This run uses the IHP SG13G2 PDK with a modified .lib file. The gates' delay, capacitance and power values were changed, so the results differ from those of the original IHP SG13G2. The other PDK files (.lef, .gds, wire RC) are unchanged.

--- src/rtl/step_seq.sv ---
// Stepping sequencer: loads init on start, then steps variable toward target by a fixed
// offset each cycle, clamping overshoot. Handshake: start is a request sampled only in IDLE; done/err are levels held until start is low.
module step_seq #(
  parameter int WIDTH    = 8,
  parameter int OFFSET_W = 2
) (
  input  logic                clk_i,
  input  logic                reset_ni,
  input  logic                start_i,
  input  logic                abort_i,
  input  logic                mode_i,
  input  logic [OFFSET_W-1:0] offset_i,
  input  logic [WIDTH-1:0]    init_i,
  input  logic [WIDTH-1:0]    target_i,
  output logic                done_o,
  output logic                err_o,
  output logic                busy_o,
  output logic                overshoot_o,
  output logic [2:0]          state_o,
  output logic [WIDTH-1:0]    variable_o,
  output logic [WIDTH-1:0]    steps_o
);

  typedef enum logic [2:0] {
    IDLE = 3'd0,
    LOAD = 3'd1,
    RUN  = 3'd2,
    DONE = 3'd3,
    ERR  = 3'd4
  } state_e;

  state_e           state_q, state_d;
  logic [WIDTH-1:0] var_q, var_d;
  logic [WIDTH-1:0] steps_q, steps_d;
  logic             ovs_q, ovs_d;
  logic             mode_q, mode_d;
  logic [WIDTH-1:0] off_q, off_d;
  logic [WIDTH-1:0] tgt_q, tgt_d;
  logic             done_q, err_q, busy_q;

  logic [WIDTH-1:0] off_ext;
  logic [WIDTH:0]   sum, diff, tgt_x;

  // The extra top bit is the carry (up) or borrow (down); either one forces the clamp.
  assign off_ext = WIDTH'(offset_i);
  assign sum     = {1'b0, var_q} + {1'b0, off_q};
  assign diff    = {1'b0, var_q} - {1'b0, off_q};
  assign tgt_x   = {1'b0, tgt_q};

  always_comb begin
    state_d = state_q;
    var_d   = var_q;
    steps_d = steps_q;
    ovs_d   = ovs_q;
    mode_d  = mode_q;
    off_d   = off_q;
    tgt_d   = tgt_q;
    case (state_q)
      IDLE: begin
        if (start_i && !abort_i) state_d = LOAD;
      end
      LOAD: begin
        if (abort_i) begin
          state_d = IDLE;
        end else begin
          mode_d  = mode_i;
          off_d   = off_ext;
          tgt_d   = target_i;
          var_d   = init_i;
          steps_d = '0;
          ovs_d   = 1'b0;
          if (init_i == target_i)                       state_d = DONE;
          else if (offset_i == '0)                      state_d = ERR;
          else if ((!mode_i && (init_i > target_i)) ||
                   ( mode_i && (init_i < target_i)))    state_d = ERR;
          else                                          state_d = RUN;
        end
      end
      RUN: begin
        if (abort_i) begin
          state_d = IDLE;
        end else begin
          steps_d = (&steps_q) ? steps_q : steps_q + 1'b1;
          if (!mode_q) begin
            if (sum >= tgt_x) begin
              var_d   = tgt_q;
              ovs_d   = (sum != tgt_x);
              state_d = DONE;
            end else begin
              var_d = sum[WIDTH-1:0];
            end
          end else begin
            if (diff[WIDTH] || (diff <= tgt_x)) begin
              var_d   = tgt_q;
              ovs_d   = diff[WIDTH] || (diff != tgt_x);
              state_d = DONE;
            end else begin
              var_d = diff[WIDTH-1:0];
            end
          end
        end
      end
      DONE, ERR: begin
        if (abort_i || !start_i) state_d = IDLE;
      end
      default: state_d = IDLE;
    endcase
  end

  always_ff @(posedge clk_i or negedge reset_ni) begin
    if (!reset_ni) begin
      state_q <= IDLE;
      var_q   <= '0;
      steps_q <= '0;
      ovs_q   <= 1'b0;
      mode_q  <= 1'b0;
      off_q   <= '0;
      tgt_q   <= '0;
      done_q  <= 1'b0;
      err_q   <= 1'b0;
      busy_q  <= 1'b0;
    end else begin
      state_q <= state_d;
      var_q   <= var_d;
      steps_q <= steps_d;
      ovs_q   <= ovs_d;
      mode_q  <= mode_d;
      off_q   <= off_d;
      tgt_q   <= tgt_d;
      done_q  <= (state_d == DONE);
      err_q   <= (state_d == ERR);
      busy_q  <= (state_d == LOAD) || (state_d == RUN);
    end
  end

  assign state_o     = state_q;
  assign variable_o  = var_q;
  assign steps_o     = steps_q;
  assign overshoot_o = ovs_q;
  assign done_o      = done_q;
  assign err_o       = err_q;
  assign busy_o      = busy_q;

endmodule

--- config.mk ---
export PLATFORM = ihp-sg13g2
export DESIGN_NAME = step_seq
export DESIGN_NICKNAME = d
export VERILOG_FILES = /design/src/rtl/step_seq.sv
export SDC_FILE = /design/constraint.sdc
export NUM_CORES = 1
export LEC_CHECK = 0
export BUFFER_PORTS_ARGS = -buffer_cell sg13g2_buf_2
export CAP_MARGIN = 20
export CORE_ASPECT_RATIO = 0.7
export CORE_MARGIN = 22
export CORE_UTILIZATION = 35
export DETAILED_ROUTE_END_ITERATION = 8
export LIB_FILES = /design/modified/sg13g2_stdcell_typ_1p20V_25C.lib
export PLACE_DENSITY = 0.52
export SLEW_MARGIN = 20
export SYNTH_ARGS = -nofsm -noshare
export SYNTH_HDL_FRONTEND = slang
export SYNTH_SLANG_ARGS = --single-unit
--- constraint.sdc ---
create_clock -name clk_i -period 1.4 [get_ports clk_i]
set_input_delay 0.14 -clock clk_i [delete_from_list [all_inputs] [get_ports clk_i]]
set_output_delay 0.14 -clock clk_i [all_outputs]
set_load 0.02 [all_outputs]
--- ihp-sg13g2_excerpts/config.mk ---
# Excerpt of ihp-sg13g2/config.mk
# A value set with ?= is a default, which the design's own settings replace.
export DONT_USE_CELLS += \
sg13g2_lgcp_1 \
sg13g2_sighold \
sg13g2_slgcp_1 \
sg13g2_dfrbp_2
export IO_PLACER_V ?= Metal2
export IO_PLACER_H ?= Metal3
export MIN_ROUTING_LAYER    ?= Metal2
export MAX_ROUTING_LAYER    ?= Metal5
--- ihp-sg13g2_excerpts/tech.lef ---
# Excerpt of ihp-sg13g2/lef/sg13g2_tech.lef
LAYER Metal2
  TYPE ROUTING ;
  DIRECTION VERTICAL ;
  PITCH 0.48 ;
  WIDTH 0.20 ;
END Metal2
LAYER Metal3
  TYPE ROUTING ;
  DIRECTION HORIZONTAL ;
  PITCH 0.42 ;
  WIDTH 0.20 ;
END Metal3
LAYER Metal4
  TYPE ROUTING ;
  DIRECTION VERTICAL ;
  PITCH 0.48 ;
  WIDTH 0.20 ;
END Metal4
LAYER Metal5
  TYPE ROUTING ;
  DIRECTION HORIZONTAL ;
  PITCH 0.42 ;
  WIDTH 0.20 ;
END Metal5
# Excerpt of ihp-sg13g2/lef/sg13g2_stdcell.lef
SITE CoreSite
  CLASS CORE ;
  SIZE 0.48 BY 3.78 ;
END CoreSite
--- ihp-sg13g2_excerpts/setRC.tcl ---
# Excerpt of ihp-sg13g2/setRC.tcl
# Resistance in kohm and capacitance in pF, per um of wire. Final timing uses extracted values instead.
set_layer_rc -layer Metal2 -resistance 2.53519E-03 -capacitance 1.69121E-04
set_layer_rc -layer Metal3 -resistance 1.54329E-03 -capacitance 1.82832E-04
set_layer_rc -layer Metal4 -resistance 6.31424E-04 -capacitance 1.66454E-04
set_layer_rc -layer Metal5 -resistance 6.84051E-04 -capacitance 8.57431E-05
set_wire_rc -signal -resistance 2.07259E-03 -capacitance 1.73072E-04
set_wire_rc -clock -resistance 2.48603E-03 -capacitance 1.44812E-04
--- ihp-sg13g2_excerpts/modified/cells.lib ---
/* modified .lib (not the original values) */
/* Excerpt of the modified library that the flow read. It holds, for a selection of cell families,
   the type with the most instances after synthesis of the first run. It also covers part of the
   worst setup path after synthesis of the first run. Some of that path's arcs have their delay
   table, with only the index points near the path's slews and loads. Of an arc's conditions, only
   those that set its delay on the path are kept. The other tables are samples, cut to their first
   index points. Everything else is left out. */
/* /design/modified/sg13g2_stdcell_typ_1p20V_25C.lib (modified) */
library (sg13g2_stdcell_typ_1p20V_25C) {
  delay_model : table_lookup;
  capacitive_load_unit (1,pf);
  leakage_power_unit : "1pW";
  time_unit : "1ns";
  voltage_unit : "1V";
  nom_voltage : 1.2;
  power_lut_template (POWER_7x7ds1) {
    variable_1 : input_transition_time;
    variable_2 : total_output_net_capacitance;
  }
  lu_table_template (TIMING_DELAY_7x7ds1) {
    variable_1 : input_net_transition;
    variable_2 : total_output_net_capacitance;
  }
  power_lut_template (passive_POWER_7x1ds1) {
    variable_1 : input_transition_time;
  }
  cell (sg13g2_a21oi_1) {
    area : 9.072;
    cell_leakage_power : 127.069;
    pin (Y) {
      direction : "output";
      function : "!((A1*A2)+B1)";
      max_capacitance : 0.3;
    }
    pin (A1) {
      direction : "input";
      capacitance : 0.00304406;
    }
    pin (A2) {
      direction : "input";
      capacitance : 0.00307998;
    }
    pin (B1) {
      direction : "input";
      capacitance : 0.00290707;
    }
  }
  cell (sg13g2_a221oi_1) {
    area : 14.5152;
    pin (Y) {
      direction : "output";
      function : "!((A1*A2)+(B1*B2)+C1)";
      max_capacitance : 0.3;
      timing () {
        related_pin : "B1";
        timing_sense : negative_unate;
        timing_type : combinational;
        when : "(A1 * !A2 * B2 * !C1)";
        cell_rise (TIMING_DELAY_7x7ds1) {
          index_1 ("0.0186, 0.0966, 0.174");
          index_2 ("0.001, 0.0234");
          values ( \
            "0.0773028, 0.239948", \
            "0.0989051, 0.26402", \
            "0.114685, 0.285053" \
          );
        }
      }
    }
    pin (A1) {
      direction : "input";
      capacitance : 0.00299622;
    }
    pin (A2) {
      direction : "input";
      capacitance : 0.00303249;
    }
    pin (B1) {
      direction : "input";
      capacitance : 0.00295378;
    }
    pin (B2) {
      direction : "input";
      capacitance : 0.0030508;
    }
    pin (C1) {
      direction : "input";
      capacitance : 0.00288446;
    }
  }
  cell (sg13g2_and2_1) {
    area : 9.072;
    cell_leakage_power : 119.721;
    pin (X) {
      direction : "output";
      function : "(A*B)";
      max_capacitance : 0.3;
      timing () {
        related_pin : "A";
        timing_sense : positive_unate;
        timing_type : combinational;
        cell_rise (TIMING_DELAY_7x7ds1) {
          index_1 ("0.0186, 0.0966, 0.174");
          index_2 ("0.001, 0.0234, 0.039");
          values ( \
            "0.0450823, 0.0918558, 0.121574", \
            "0.0669713, 0.114407, 0.144073", \
            "0.0813355, 0.129333, 0.159153" \
          );
        }
      }
    }
    pin (A) {
      direction : "input";
      capacitance : 0.00261884;
    }
    pin (B) {
      direction : "input";
      capacitance : 0.0026122;
    }
  }
  cell (sg13g2_buf_1) {
    area : 7.2576;
    cell_leakage_power : 68.3965;
    pin (X) {
      direction : "output";
      function : "A";
      max_capacitance : 0.3;
    }
    pin (A) {
      direction : "input";
      capacitance : 0.00237656;
    }
  }
  cell (sg13g2_buf_16) {
    area : 45.36;
    pin (X) {
      direction : "output";
      function : "A";
      max_capacitance : 4.8;
      timing () {
        related_pin : "A";
        timing_sense : positive_unate;
        timing_type : combinational;
        cell_rise (TIMING_DELAY_7x7ds1) {
          index_1 ("0.0186, 0.0966");
          index_2 ("0.001, 0.3744");
          values ( \
            "0.0352608, 0.0818635", \
            "0.0589743, 0.106329" \
          );
        }
      }
    }
    pin (A) {
      direction : "input";
      capacitance : 0.0179024;
    }
  }
  cell (sg13g2_dfrbpq_1) {
    area : 48.9888;
    cell_leakage_power : 571.778;
    pin (Q) {
      direction : "output";
      function : "IQ";
      max_capacitance : 0.3;
      timing () {
        related_pin : "CLK";
        timing_sense : non_unate;
        timing_type : rising_edge;
        cell_rise (TIMING_DELAY_7x7ds1) {
          index_1 ("0.0186, 0.0966");
          index_2 ("0.001, 0.0234, 0.039");
          values ( \
            "0.134428, 0.190538, 0.22779", \
            "0.166739, 0.223344, 0.260695" \
          );
        }
      }
    }
    pin (CLK) {
      direction : "input";
      capacitance : 0.00238192;
      internal_power () {
        rise_power (passive_POWER_7x1ds1) {
          index_1 ("0.0186, 0.0966, 0.174");
          values ( \
            "0.00673855, 0.0065029, 0.00651901" \
          );
        }
      }
    }
    pin (D) {
      direction : "input";
      capacitance : 0.00122087;
    }
    pin (RESET_B) {
      direction : "input";
      capacitance : 0.00437453;
    }
    ff (IQ,IQN) {
      clear : "RESET_B'";
      clocked_on : "CLK";
      next_state : "D";
    }
  }
  cell (sg13g2_inv_1) {
    area : 5.4432;
    cell_leakage_power : 48.5125;
    pin (Y) {
      direction : "output";
      function : "!(A)";
      max_capacitance : 0.3;
      timing () {
        related_pin : "A";
        timing_sense : negative_unate;
        timing_type : combinational;
        cell_rise (TIMING_DELAY_7x7ds1) {
          index_1 ("0.0186, 0.0966, 0.174");
          index_2 ("0.001, 0.0234");
          values ( \
            "0.0195365, 0.0806521", \
            "0.0378417, 0.12101", \
            "0.0469863, 0.152978" \
          );
        }
      }
    }
    pin (A) {
      direction : "input";
      capacitance : 0.00278143;
    }
  }
  cell (sg13g2_mux2_1) {
    area : 18.144;
    cell_leakage_power : 246.339;
    pin (X) {
      direction : "output";
      function : "(!S*A0)+(S*A1)";
      max_capacitance : 0.3;
      timing () {
        related_pin : "A0";
        timing_sense : positive_unate;
        timing_type : combinational;
        cell_rise (TIMING_DELAY_7x7ds1) {
          index_1 ("0.0186, 0.0966, 0.174");
          index_2 ("0.001, 0.0234");
          values ( \
            "0.0583219, 0.110455", \
            "0.0845385, 0.136917", \
            "0.102379, 0.155416" \
          );
        }
      }
    }
    pin (A0) {
      direction : "input";
      capacitance : 0.00297519;
    }
    pin (A1) {
      direction : "input";
      capacitance : 0.00308653;
    }
    pin (S) {
      direction : "input";
      capacitance : 0.00540383;
    }
  }
  cell (sg13g2_nand2_1) {
    area : 7.2576;
    cell_leakage_power : 90.1826;
    pin (Y) {
      direction : "output";
      function : "!(A*B)";
      max_capacitance : 0.3;
      timing () {
        related_pin : "A";
        timing_sense : negative_unate;
        timing_type : combinational;
        cell_rise (TIMING_DELAY_7x7ds1) {
          index_1 ("0.0186, 0.0966, 0.174");
          index_2 ("0.001, 0.0234, 0.039");
          values ( \
            "0.0154482, 0.059065, 0.0884653", \
            "0.0297198, 0.0880688, 0.118518", \
            "0.0368419, 0.111049, 0.145135" \
          );
        }
      }
      internal_power () {
        related_pin : "B";
        rise_power (POWER_7x7ds1) {
          index_1 ("0.0186, 0.0966, 0.174");
          index_2 ("0.001, 0.0234, 0.039");
          values ( \
            "0.00163043, 0.00175375, 0.00173312", \
            "0.00150292, 0.00163996, 0.00164431", \
            "0.00160016, 0.00158842, 0.00161944" \
          );
        }
      }
    }
    pin (A) {
      direction : "input";
      capacitance : 0.00239532;
    }
    pin (B) {
      direction : "input";
      capacitance : 0.00247184;
    }
  }
  cell (sg13g2_nor2_1) {
    area : 7.2576;
    cell_leakage_power : 107.801;
    pin (Y) {
      direction : "output";
      function : "!(A+B)";
      max_capacitance : 0.3;
    }
    pin (A) {
      direction : "input";
      capacitance : 0.00304068;
    }
    pin (B) {
      direction : "input";
      capacitance : 0.00291906;
    }
  }
  cell (sg13g2_nor4_2) {
    area : 21.7728;
    pin (Y) {
      direction : "output";
      function : "!(A+B+C+D)";
      max_capacitance : 0.6;
      timing () {
        related_pin : "B";
        timing_sense : negative_unate;
        timing_type : combinational;
        cell_rise (TIMING_DELAY_7x7ds1) {
          index_1 ("0.0186, 0.0966");
          index_2 ("0.001, 0.0468");
          values ( \
            "0.107466, 0.385021", \
            "0.13309, 0.411987" \
          );
        }
      }
    }
    pin (A) {
      direction : "input";
      capacitance : 0.00575888;
    }
    pin (B) {
      direction : "input";
      capacitance : 0.00571716;
    }
    pin (C) {
      direction : "input";
      capacitance : 0.00567206;
    }
    pin (D) {
      direction : "input";
      capacitance : 0.00553397;
    }
  }
  cell (sg13g2_o21ai_1) {
    area : 9.072;
    cell_leakage_power : 117.775;
    pin (Y) {
      direction : "output";
      function : "!((A1+A2)*B1)";
      max_capacitance : 0.3;
      timing () {
        related_pin : "A2";
        timing_sense : negative_unate;
        timing_type : combinational;
        cell_fall (TIMING_DELAY_7x7ds1) {
          index_1 ("0.0186, 0.0966, 0.174");
          index_2 ("0.001, 0.0234, 0.039");
          values ( \
            "0.0338173, 0.114959, 0.17016", \
            "0.0538064, 0.145117, 0.201031", \
            "0.0647333, 0.169981, 0.228545" \
          );
        }
      }
      internal_power () {
        related_pin : "B1";
        rise_power (POWER_7x7ds1) {
          index_1 ("0.0186, 0.0966");
          index_2 ("0.001, 0.0234");
          values ( \
            "0.000845809, 0.0011023", \
            "0.000769212, 0.00098442" \
          );
        }
      }
    }
    pin (A1) {
      direction : "input";
      capacitance : 0.00428187;
    }
    pin (A2) {
      direction : "input";
      capacitance : 0.00424256;
    }
    pin (B1) {
      direction : "input";
      capacitance : 0.00407623;
    }
  }
  cell (sg13g2_or2_1) {
    area : 9.072;
    cell_leakage_power : 67.788;
    pin (X) {
      direction : "output";
      function : "(A+B)";
      max_capacitance : 0.3;
    }
    pin (A) {
      direction : "input";
      capacitance : 0.00237;
    }
    pin (B) {
      direction : "input";
      capacitance : 0.00220524;
    }
  }
  cell (sg13g2_or3_1) {
    area : 12.7008;
    pin (X) {
      direction : "output";
      function : "(A+B+C)";
      max_capacitance : 0.3;
      timing () {
        related_pin : "C";
        timing_sense : positive_unate;
        timing_type : combinational;
        cell_fall (TIMING_DELAY_7x7ds1) {
          index_1 ("0.0186, 0.0966");
          index_2 ("0.001, 0.0234");
          values ( \
            "0.108134, 0.179866", \
            "0.135653, 0.208009" \
          );
        }
      }
    }
    pin (A) {
      direction : "input";
      capacitance : 0.00249046;
    }
    pin (B) {
      direction : "input";
      capacitance : 0.00242652;
    }
    pin (C) {
      direction : "input";
      capacitance : 0.00230696;
    }
  }
  cell (sg13g2_xnor2_1) {
    area : 14.5152;
    pin (Y) {
      direction : "output";
      function : "!(A^B)";
      max_capacitance : 0.3;
      timing () {
        related_pin : "B";
        timing_sense : non_unate;
        timing_type : combinational;
        cell_rise (TIMING_DELAY_7x7ds1) {
          index_1 ("0.0966, 0.174, 0.3294");
          index_2 ("0.0234, 0.039");
          values ( \
            "0.13622, 0.193118", \
            "0.157813, 0.215321", \
            "0.195614, 0.25843" \
          );
        }
      }
    }
    pin (A) {
      direction : "input";
      capacitance : 0.00612775;
    }
    pin (B) {
      direction : "input";
      capacitance : 0.00554626;
    }
  }
  cell (sg13g2_xor2_1) {
    area : 14.5152;
    cell_leakage_power : 129.372;
    pin (X) {
      direction : "output";
      function : "(A^B)";
      max_capacitance : 0.3;
    }
    pin (A) {
      direction : "input";
      capacitance : 0.00626234;
    }
    pin (B) {
      direction : "input";
      capacitance : 0.00559781;
    }
  }
}
# results with the modified .lib
Use of the excerpt's cells after synthesis of the first run
Instances and area: o21ai_1 (count 56, total area 508.0 um^2); nand2_1 (count 45, total area 326.6 um^2); nor2_1 (count 40, total area 290.3 um^2); dfrbpq_1 (count 33, total area 1616.6 um^2); a21oi_1 (count 25, total area 226.8 um^2); inv_1 (count 24, total area 130.6 um^2); buf_1 (count 23, total area 166.9 um^2); a221oi_1 (count 13, total area 188.7 um^2); xor2_1 (count 11, total area 159.7 um^2); xnor2_1 (count 10, total area 145.2 um^2); and2_1 (count 10, total area 90.7 um^2); mux2_1 (count 8, total area 145.2 um^2); or2_1 (count 7, total area 63.5 um^2); or3_1 (count 6, total area 76.2 um^2); nor4_2 (count 4, total area 87.1 um^2); buf_16 (count 1, total area 45.4 um^2); other types (22) (count 119, total area 1303.9 um^2); total (count 435, total area 5571.3 um^2).

Worst setup path after synthesis of the first run, arc by arc
OpenSTA, ideal clock, no wires.

Path type: register to register. Launch clock arrival: 0.0000 ns.

Arc by arc: dfrbpq_1 (arc CLK -> Q, edges rise -> rise, input transition 0.0000 ns, load 0.0311 pF, cell delay 0.2011 ns); xnor2_1 (arc B -> Y, edges rise -> rise, input transition 0.1152 ns, load 0.0346 pF, cell delay 0.1824 ns); nor3_2 (arc B -> Y, edges rise -> fall, input transition 0.1966 ns, load 0.0057 pF, cell delay 0.0820 ns); nor4_2 (arc B -> Y, edges fall -> rise, input transition 0.0534 ns, load 0.0031 pF, cell delay 0.1317 ns); a22oi_1 (arc A1 -> Y, edges rise -> fall, input transition 0.0931 ns, load 0.0022 pF, cell delay 0.0651 ns); or3_1 (arc C -> X, edges fall -> fall, input transition 0.0426 ns, load 0.0030 pF, cell delay 0.1229 ns); a221oi_1 (arc B1 -> Y, edges fall -> rise, input transition 0.0330 ns, load 0.0070 pF, cell delay 0.1253 ns); or2_1 (arc B -> X, edges rise -> rise, input transition 0.1275 ns, load 0.0040 pF, cell delay 0.0998 ns); buf_4 (arc A -> X, edges rise -> rise, input transition 0.0298 ns, load 0.0258 pF, cell delay 0.0612 ns); buf_16 (arc A -> X, edges rise -> rise, input transition 0.0271 ns, load 0.0370 pF, cell delay 0.0424 ns); o21ai_1 (arc A2 -> Y, edges rise -> fall, input transition 0.0148 ns, load 0.0030 pF, cell delay 0.0399 ns); a221oi_1 (arc B1 -> Y, edges fall -> rise, input transition 0.0361 ns, load 0.0045 pF, cell delay 0.1075 ns); o21ai_1 (arc A2 -> Y, edges rise -> fall, input transition 0.1021 ns, load 0.0012 pF, cell delay 0.0555 ns).

Arrival: 1.3168 ns. Required time: 1.2953 ns. Setup slack: -0.0215 ns.

# results with the modified .lib
==> results of run 1 <==
## power by group through the flow
stage	registers (uW)	logic [uW]	clock network, uW
2_1_floorplan	1210	2260	0
3_3_place_gp	1260	3420	0
3_5_place_dp	1260	3420	0
4_1_cts	1270	3630	649
5_1_grt	1300	4190	693
6_report	1270	3790	641
## layout make-up
cell class                 instances  area, sq um
timing repair buffer             192         1560
fill                             987         8290
sequential                        33         1620
inverter                          24          131
clock buffer                      16          263
multi-input combinational        341         3510
## kinds of logic (layout without fill, tap and decap cells)
group	Yosys count	after routing
XOR/XNOR	21	21
buffers and inverters	61	232
multiplexers	8	8
flip-flops	33	33
AND/OR/NAND/NOR	192	192
AO/OA/AOI/OAI	120	120
## state kept, by name, summed over array words and instances, names as in the netlist
name and flops:
busy_o 1, done_o 1, err_o 1, mode_q 1
off_q 2, overshoot_o 1, state_o 2, steps_o 8
tgt_q 8, variable_o 8
## what timing repair did
item                       CTS  global route
setup buffers               11            12
pin swaps                    9            18
setup endpoints to repair   11            11
resized for setup           13             8
## worst min-delay path: cells and delay by family
family / cells / cell delay, ns
buffers and inverters: 1 / 0.04
AND/OR/NAND/NOR: 1 / 0.02
AO/OA/AOI/OAI: 1 / 0.03
## layout by cell type (no fill, tap or decap), types with 13 or more instances in the layout
master	n
buf_1	130
buf_2	66
o21ai_1	56
nand2_1	43
nor2_1	40
dfrbpq_1	29
inv_1	24
a21oi_1	22
a22oi_1	18
nor3_1	13
a221oi_1	13
## metal layers
metal,track usage (%),vias to the layer above,part of all wire [%]
Metal5,0.260,-,1.1
Metal2,14.9,1649,44
Metal3,12.6,71,52
Metal4,0.0158,8,2.5
Metal1,-,1881,-
## path summary, 6_finish.rpt
kind,startpoint,cells past startpoint,endpoint,slack (ns)
min in group asynchronous,reset_ni,1,err_o,0.20
setup / recovery,off_q[0],13,variable_o[6],-0.08
setup reg to reg,off_q[0],13,variable_o[6],-0.08
hold reg to reg,steps_o[7],2,steps_o[7],0.25
max in group asynchronous,reset_ni,3,variable_o[5],0.91
hold / removal,offset_i[0],3,off_q[0],0.16
## through the flow
stage	hold slack [ns]	TNS [ns]
floorplan	0.193	0
global placement	0.241	-0.0963
detailed placement	0.248	-0.608
CTS	0.156	-0.0507
global route	0.156	-1.32
finish	0.161	-0.511
==> flow_summary.json, run 1 <==
{
  "maxCapViolations": 0,
  "antenna_found_initial": 0,
  "dpl.cell_count": 567,
  "ant_nets": 0,
  "max_freq_mhz": 676,
  "max_slew.worst_pin.slew_ns": 0.289,
  "p_total_uw": 5700,
  "worstSetupPathType": "register to register",
  "synth_comb_area_leader": "simple AND/OR/NAND/NOR gates",
  "syn_area_sq_um": 5570,
  "dieHeight_um": 150,
  "grt-ovfl-total": 0,
  "root_buffer": "buf_8",
  "wirelength_mm": 15.0,
  "io_pins": 46,
  "fin_nets": 624,
  "worstSetupEndpointType": "register",
  "die_w_um": 195,
  "status": "finished, violations left",
  "dieArea_sq_um": 29100,
  "cts_sinks": 33,
  "initialDrtViolationCount": 212,
  "clk_path_buf_depth": 2,
  "critPathMaxFanout": 7,
  "taps": 0,
  "yosys.area_share.simple_pct": 32.0,
  "hold_buffers": 0,
  "drc_errors": 0,
  "syn_nets": 458,
  "grt_max_degree": 9,
  "drv_fanout": 0,
  "synth_compound_area_share_pct": 22.0,
  "clock_power_share_pct": 11.2,
  "rsz0062_at_grt": "true",
  "cts_made_buffers": 9,
  "drive_gt1_share_pct": 18.0,
  "stdcell_area_sq_um": 7090,
  "p_int_uw": 2780,
  "utilization_pct": 46.1,
  "yosys.area.top_type": "dfrbpq_1",
  "startpoint_type": "register",
  "period_needed_ns": 1.48,
  "synthTopCellsByArea": "dfrbpq_1 29%, o21ai_1 9.1%, nand2_1 5.9%",
  "io_buffers": 45,
  "hold_class": "primary input to register",
  "synth-seq-cells": 33,
  "violations": "negative setup slack",
  "cts_tree": "built",
  "design.core.area_sq_um": 15400,
  "cpLargestDelayFamily": "compound AO/OA/AOI/OAI gates",
  "yosysWarningCount": 1,
  "start_util_pct": 36.2,
  "area_growth_pct": 27.3,
  "synthTopCellsByCount": "56 x o21ai_1, 45 x nand2_1, 40 x nor2_1, 33 x dfrbpq_1, 25 x a21oi_1",
  "placementRows": 27,
  "cellPowerDensity_nw_per_um2": 804,
  "switching_share_pct": 51.2,
  "slew_headroom_pct": 88.5,
  "synth_most_common_cell": "o21ai_1",
  "gp_congestion": 0.533,
  "via_per_inst": 5.96,
  "postPlaceCellArea_sq_um": 6560,
  "dp_hpwl_mm": 12.3,
  "clk_latency_ns": 0.10,
  "antenna_cells": 0,
  "setup_violations": 11,
  "pre_cts_ws_ns": -0.0905,
  "required_ns": 1.38,
  "cts.htree.levels": 3,
  "final_cells": 606,
  "p_leak_uw": 0.388,
  "finalHoldViolations": 0,
  "arrival_ns": 1.46,
  "ys.flop_type": "dfrbpq_1",
  "fin_ws_ns": -0.0801,
  "post-route-period-util_pct": 106,
  "ys_types": 38,
  "clk_pin_slew_ns": 0.02,
  "synthMuxAreaShare_pct": 2.61,
  "wirelength_metal2_mm": 6.65,
  "grt_pass1_wl_mm": 23.2,
  "slew_viol_final": 0,
  "p_seq_share_pct": 22.3,
  "grt_use_total_pct": 6.88,
  "vias": 3609,
  "slowest_stage": "dfrbpq_2",
  "ys_seq_area_share_pct": 29.0,
  "max-vdd-ir-drop_uv": 14000,
  "drtPass1Iterations": 4,
  "wire_per_inst_um": 24.7,
  "dr_wl_metal4_um": 373,
  "wl_metal3_mm": 7.80,
  "synth_cells": 435,
  "slowest_delay_ns": 0.16,
  "synthXorXnorAreaFrac_pct": 5.47,
  "syn_area_per_cell_sq_um": 12.8,
  "p_comb_share_pct": 66.5,
  "p_switching_uw": 2920,
  "fin_worst_skew_ns": 0.00209,
  "grt_pass1_vias": 3671,
  "crit_buf_inv": 4,
  "path_cells": "nor2b_2 -> a21o_2 -> nand3_1 -> buf_1 -> buf_1 -> o21ai_1 -> a221oi_1 -> or2_1 -> buf_2 -> buf_1 -> o21ai_1 -> o21ai_1 -> a221oi_1",
  "synth_top_area_share_pct": 29.0
}
Note: power is estimated with default switching activity, not from simulation.
==> run 2, diff against run 1 <==
==> constraint.sdc (replaced) <==
create_clock -name clk_i -period 1.4 [get_ports clk_i]
set_input_delay 0.21 -clock clk_i [delete_from_list [all_inputs] [get_ports clk_i]]
set_output_delay 0.21 -clock clk_i [all_outputs]
set_load 0.02 [all_outputs]
# results with the modified .lib
==> run 2 against run 1 <==
The run still ends with negative setup slack unresolved; clock power barely moved; combinational power rose by 5.5%; final cell count rose by 1.8%; count of clock-buffer cells in the layout did not move.
==> flow_summary.json, run 2 (synthesis results as in run 1) <==
{
  "status": "finished, violations left",
  "violations": "negative setup slack",
  "p_leak_uw": 0.386,
  "wl_metal3_mm": 7.94,
  "root_buffer": "buf_8",
  "dieHeight_um": 150,
  "stdcell_area_sq_um": 7180,
  "max_slew.worst_pin.slew_ns": 0.221,
  "drtPass1Iterations": 4,
  "required_ns": 1.40,
  "wirelength_metal2_mm": 7.11,
  "clk_path_buf_depth": 2,
  "via_per_inst": 6.00,
  "io_pins": 46,
  "drv_fanout": 0,
  "max-vdd-ir-drop_uv": 11100,
  "grt_pass1_wl_mm": 24.1,
  "worstSetupEndpointType": "register",
  "postPlaceCellArea_sq_um": 6560,
  "cts_made_buffers": 9,
  "fin_worst_skew_ns": 0.00149,
  "slew_headroom_pct": 91.2,
  "fin_nets": 635,
  "grt_max_degree": 9,
  "startpoint_type": "register",
  "rrSetupSlack_ns": -0.15,
  "fin_ws_ns": -0.151,
  "r2r_start": "off_q[0]",
  "fin_setup_tns_ns": -1.31,
  "initialDrtViolationCount": 189,
  "dieArea_sq_um": 29100,
  "design.core.area_sq_um": 15400,
  "dr_wl_metal4_um": 446,
  "cts.htree.levels": 3,
  "holdPathStages": 3,
  "hold_class": "primary input to register",
  "final_cell_mix": "135 x buf_1, 72 x buf_2, 56 x o21ai_1",
  "placementRows": 27,
  "gp_congestion": 0.531,
  "cts_sinks": 33,
  "finalHoldViolations": 0,
  "taps": 0,
  "max_freq_mhz": 645,
  "cts_tree": "built",
  "rsz0062_at_grt": "true",
  "wirelength_mm": 15.6,
  "vias": 3705,
  "start_util_pct": 36.2,
  "die_w_um": 195,
  "ant_nets": 0,
  "hold_buffers": 0,
  "area_growth_pct": 28.9,
  "period_needed_ns": 1.55,
  "antenna_found_initial": 0,
  "worstSetupPathType": "register to register",
  "arrival_ns": 1.55,
  "hold_path_end": "off_q[0]",
  "clk_latency_ns": 0.10,
  "drc_errors": 0,
  "wire_per_inst_um": 25.3,
  "layout_commonest_cell": "buf_1",
  "critPathMaxFanout": 5,
  "clk_pin_slew_ns": 0.02,
  "pre_cts_ws_ns": -0.138,
  "grt_pass1_vias": 3860,
  "hp-start": "offset_i[0]",
  "io_buffers": 45,
  "slew_viol_final": 0,
  "top_layer": "Metal5",
  "grt_use_total_pct": 7.15,
  "reg2reg_depth": 12,
  "dp_hpwl_mm": 12.4,
  "drive_gt1_share_pct": 19.0,
  "grt-ovfl-total": 0,
  "maxCapViolations": 0,
  "setup_violations": 11,
  "post-route-period-util_pct": 111,
  "antenna_cells": 0,
  "regToRegEndpoint": "variable_o[5]",
  "cellPowerDensity_nw_per_um2": 820
}
## run 2: stage by stage
stage	hold slack [ns]	instances	power [uW]	utilization [%]
after floorplan	0.263	435	3470	-
after global placement	0.242	567	4680	42.6
after detailed placement	0.262	567	4690	42.6
after CTS	0.223	612	5640	46.2
after global routing	0.229	617	6350	46.7
final	0.228	617	5890	46.7
## run 2: worst max path at each step
stage / endpoint / from / depth (start not counted) / slack [ns]
global placement: variable_o[5] / variable_o[0] / 12 / -0.03
global route: variable_o[4] / off_q[0] / 12 / -0.18
CTS: variable_o[5] / off_q[1] / 13 / -0.05
detailed placement: overshoot_o / off_q[1] / 11 / -0.14
floorplan: variable_o[4] / variable_o[1] / 12 / 0.01
finish: variable_o[5] / off_q[0] / 12 / -0.15
## run 2: final cells by class
cell class	instances	area, sq um
clock buffer	16	263
fill	970	8200
inverter	24	131
multi-input combinational	341	3530
sequential	33	1620
timing repair buffer	203	1630
## run 2: worst max-delay path, stage by stage (launching register included)
cell	delay (ns)
dfrbpq_1	0.16
nor2b_2	0.15
a21o_2	0.13
buf_1	0.06
nand3_1	0.10
a22oi_1	0.13
a21oi_2	0.08
a221oi_1	0.17
or2_1	0.13
buf_2	0.06
o21ai_1	0.05
a221oi_1	0.16
o21ai_1	0.06
## run 2: layer usage
metal   up-vias  GRT usage (%)
Metal1     1903              -
Metal5        -          0.154
Metal3      102           13.0
Metal2     1694           15.7
Metal4        6         0.0316
## run 2: what timing repair did
action | CTS | global route
resized for setup | 18 | 7
setup buffers | 31 | 5
setup endpoints to repair | 11 | 12
pin swaps | 16 | 14
## run 2: where the power goes
group          internal [uW]  total [uW]  switching [uW]
Combinational           1430        4000            2560
Sequential              1030        1250             219
Clock                    370         643             273
Total                   2830        5890            3050
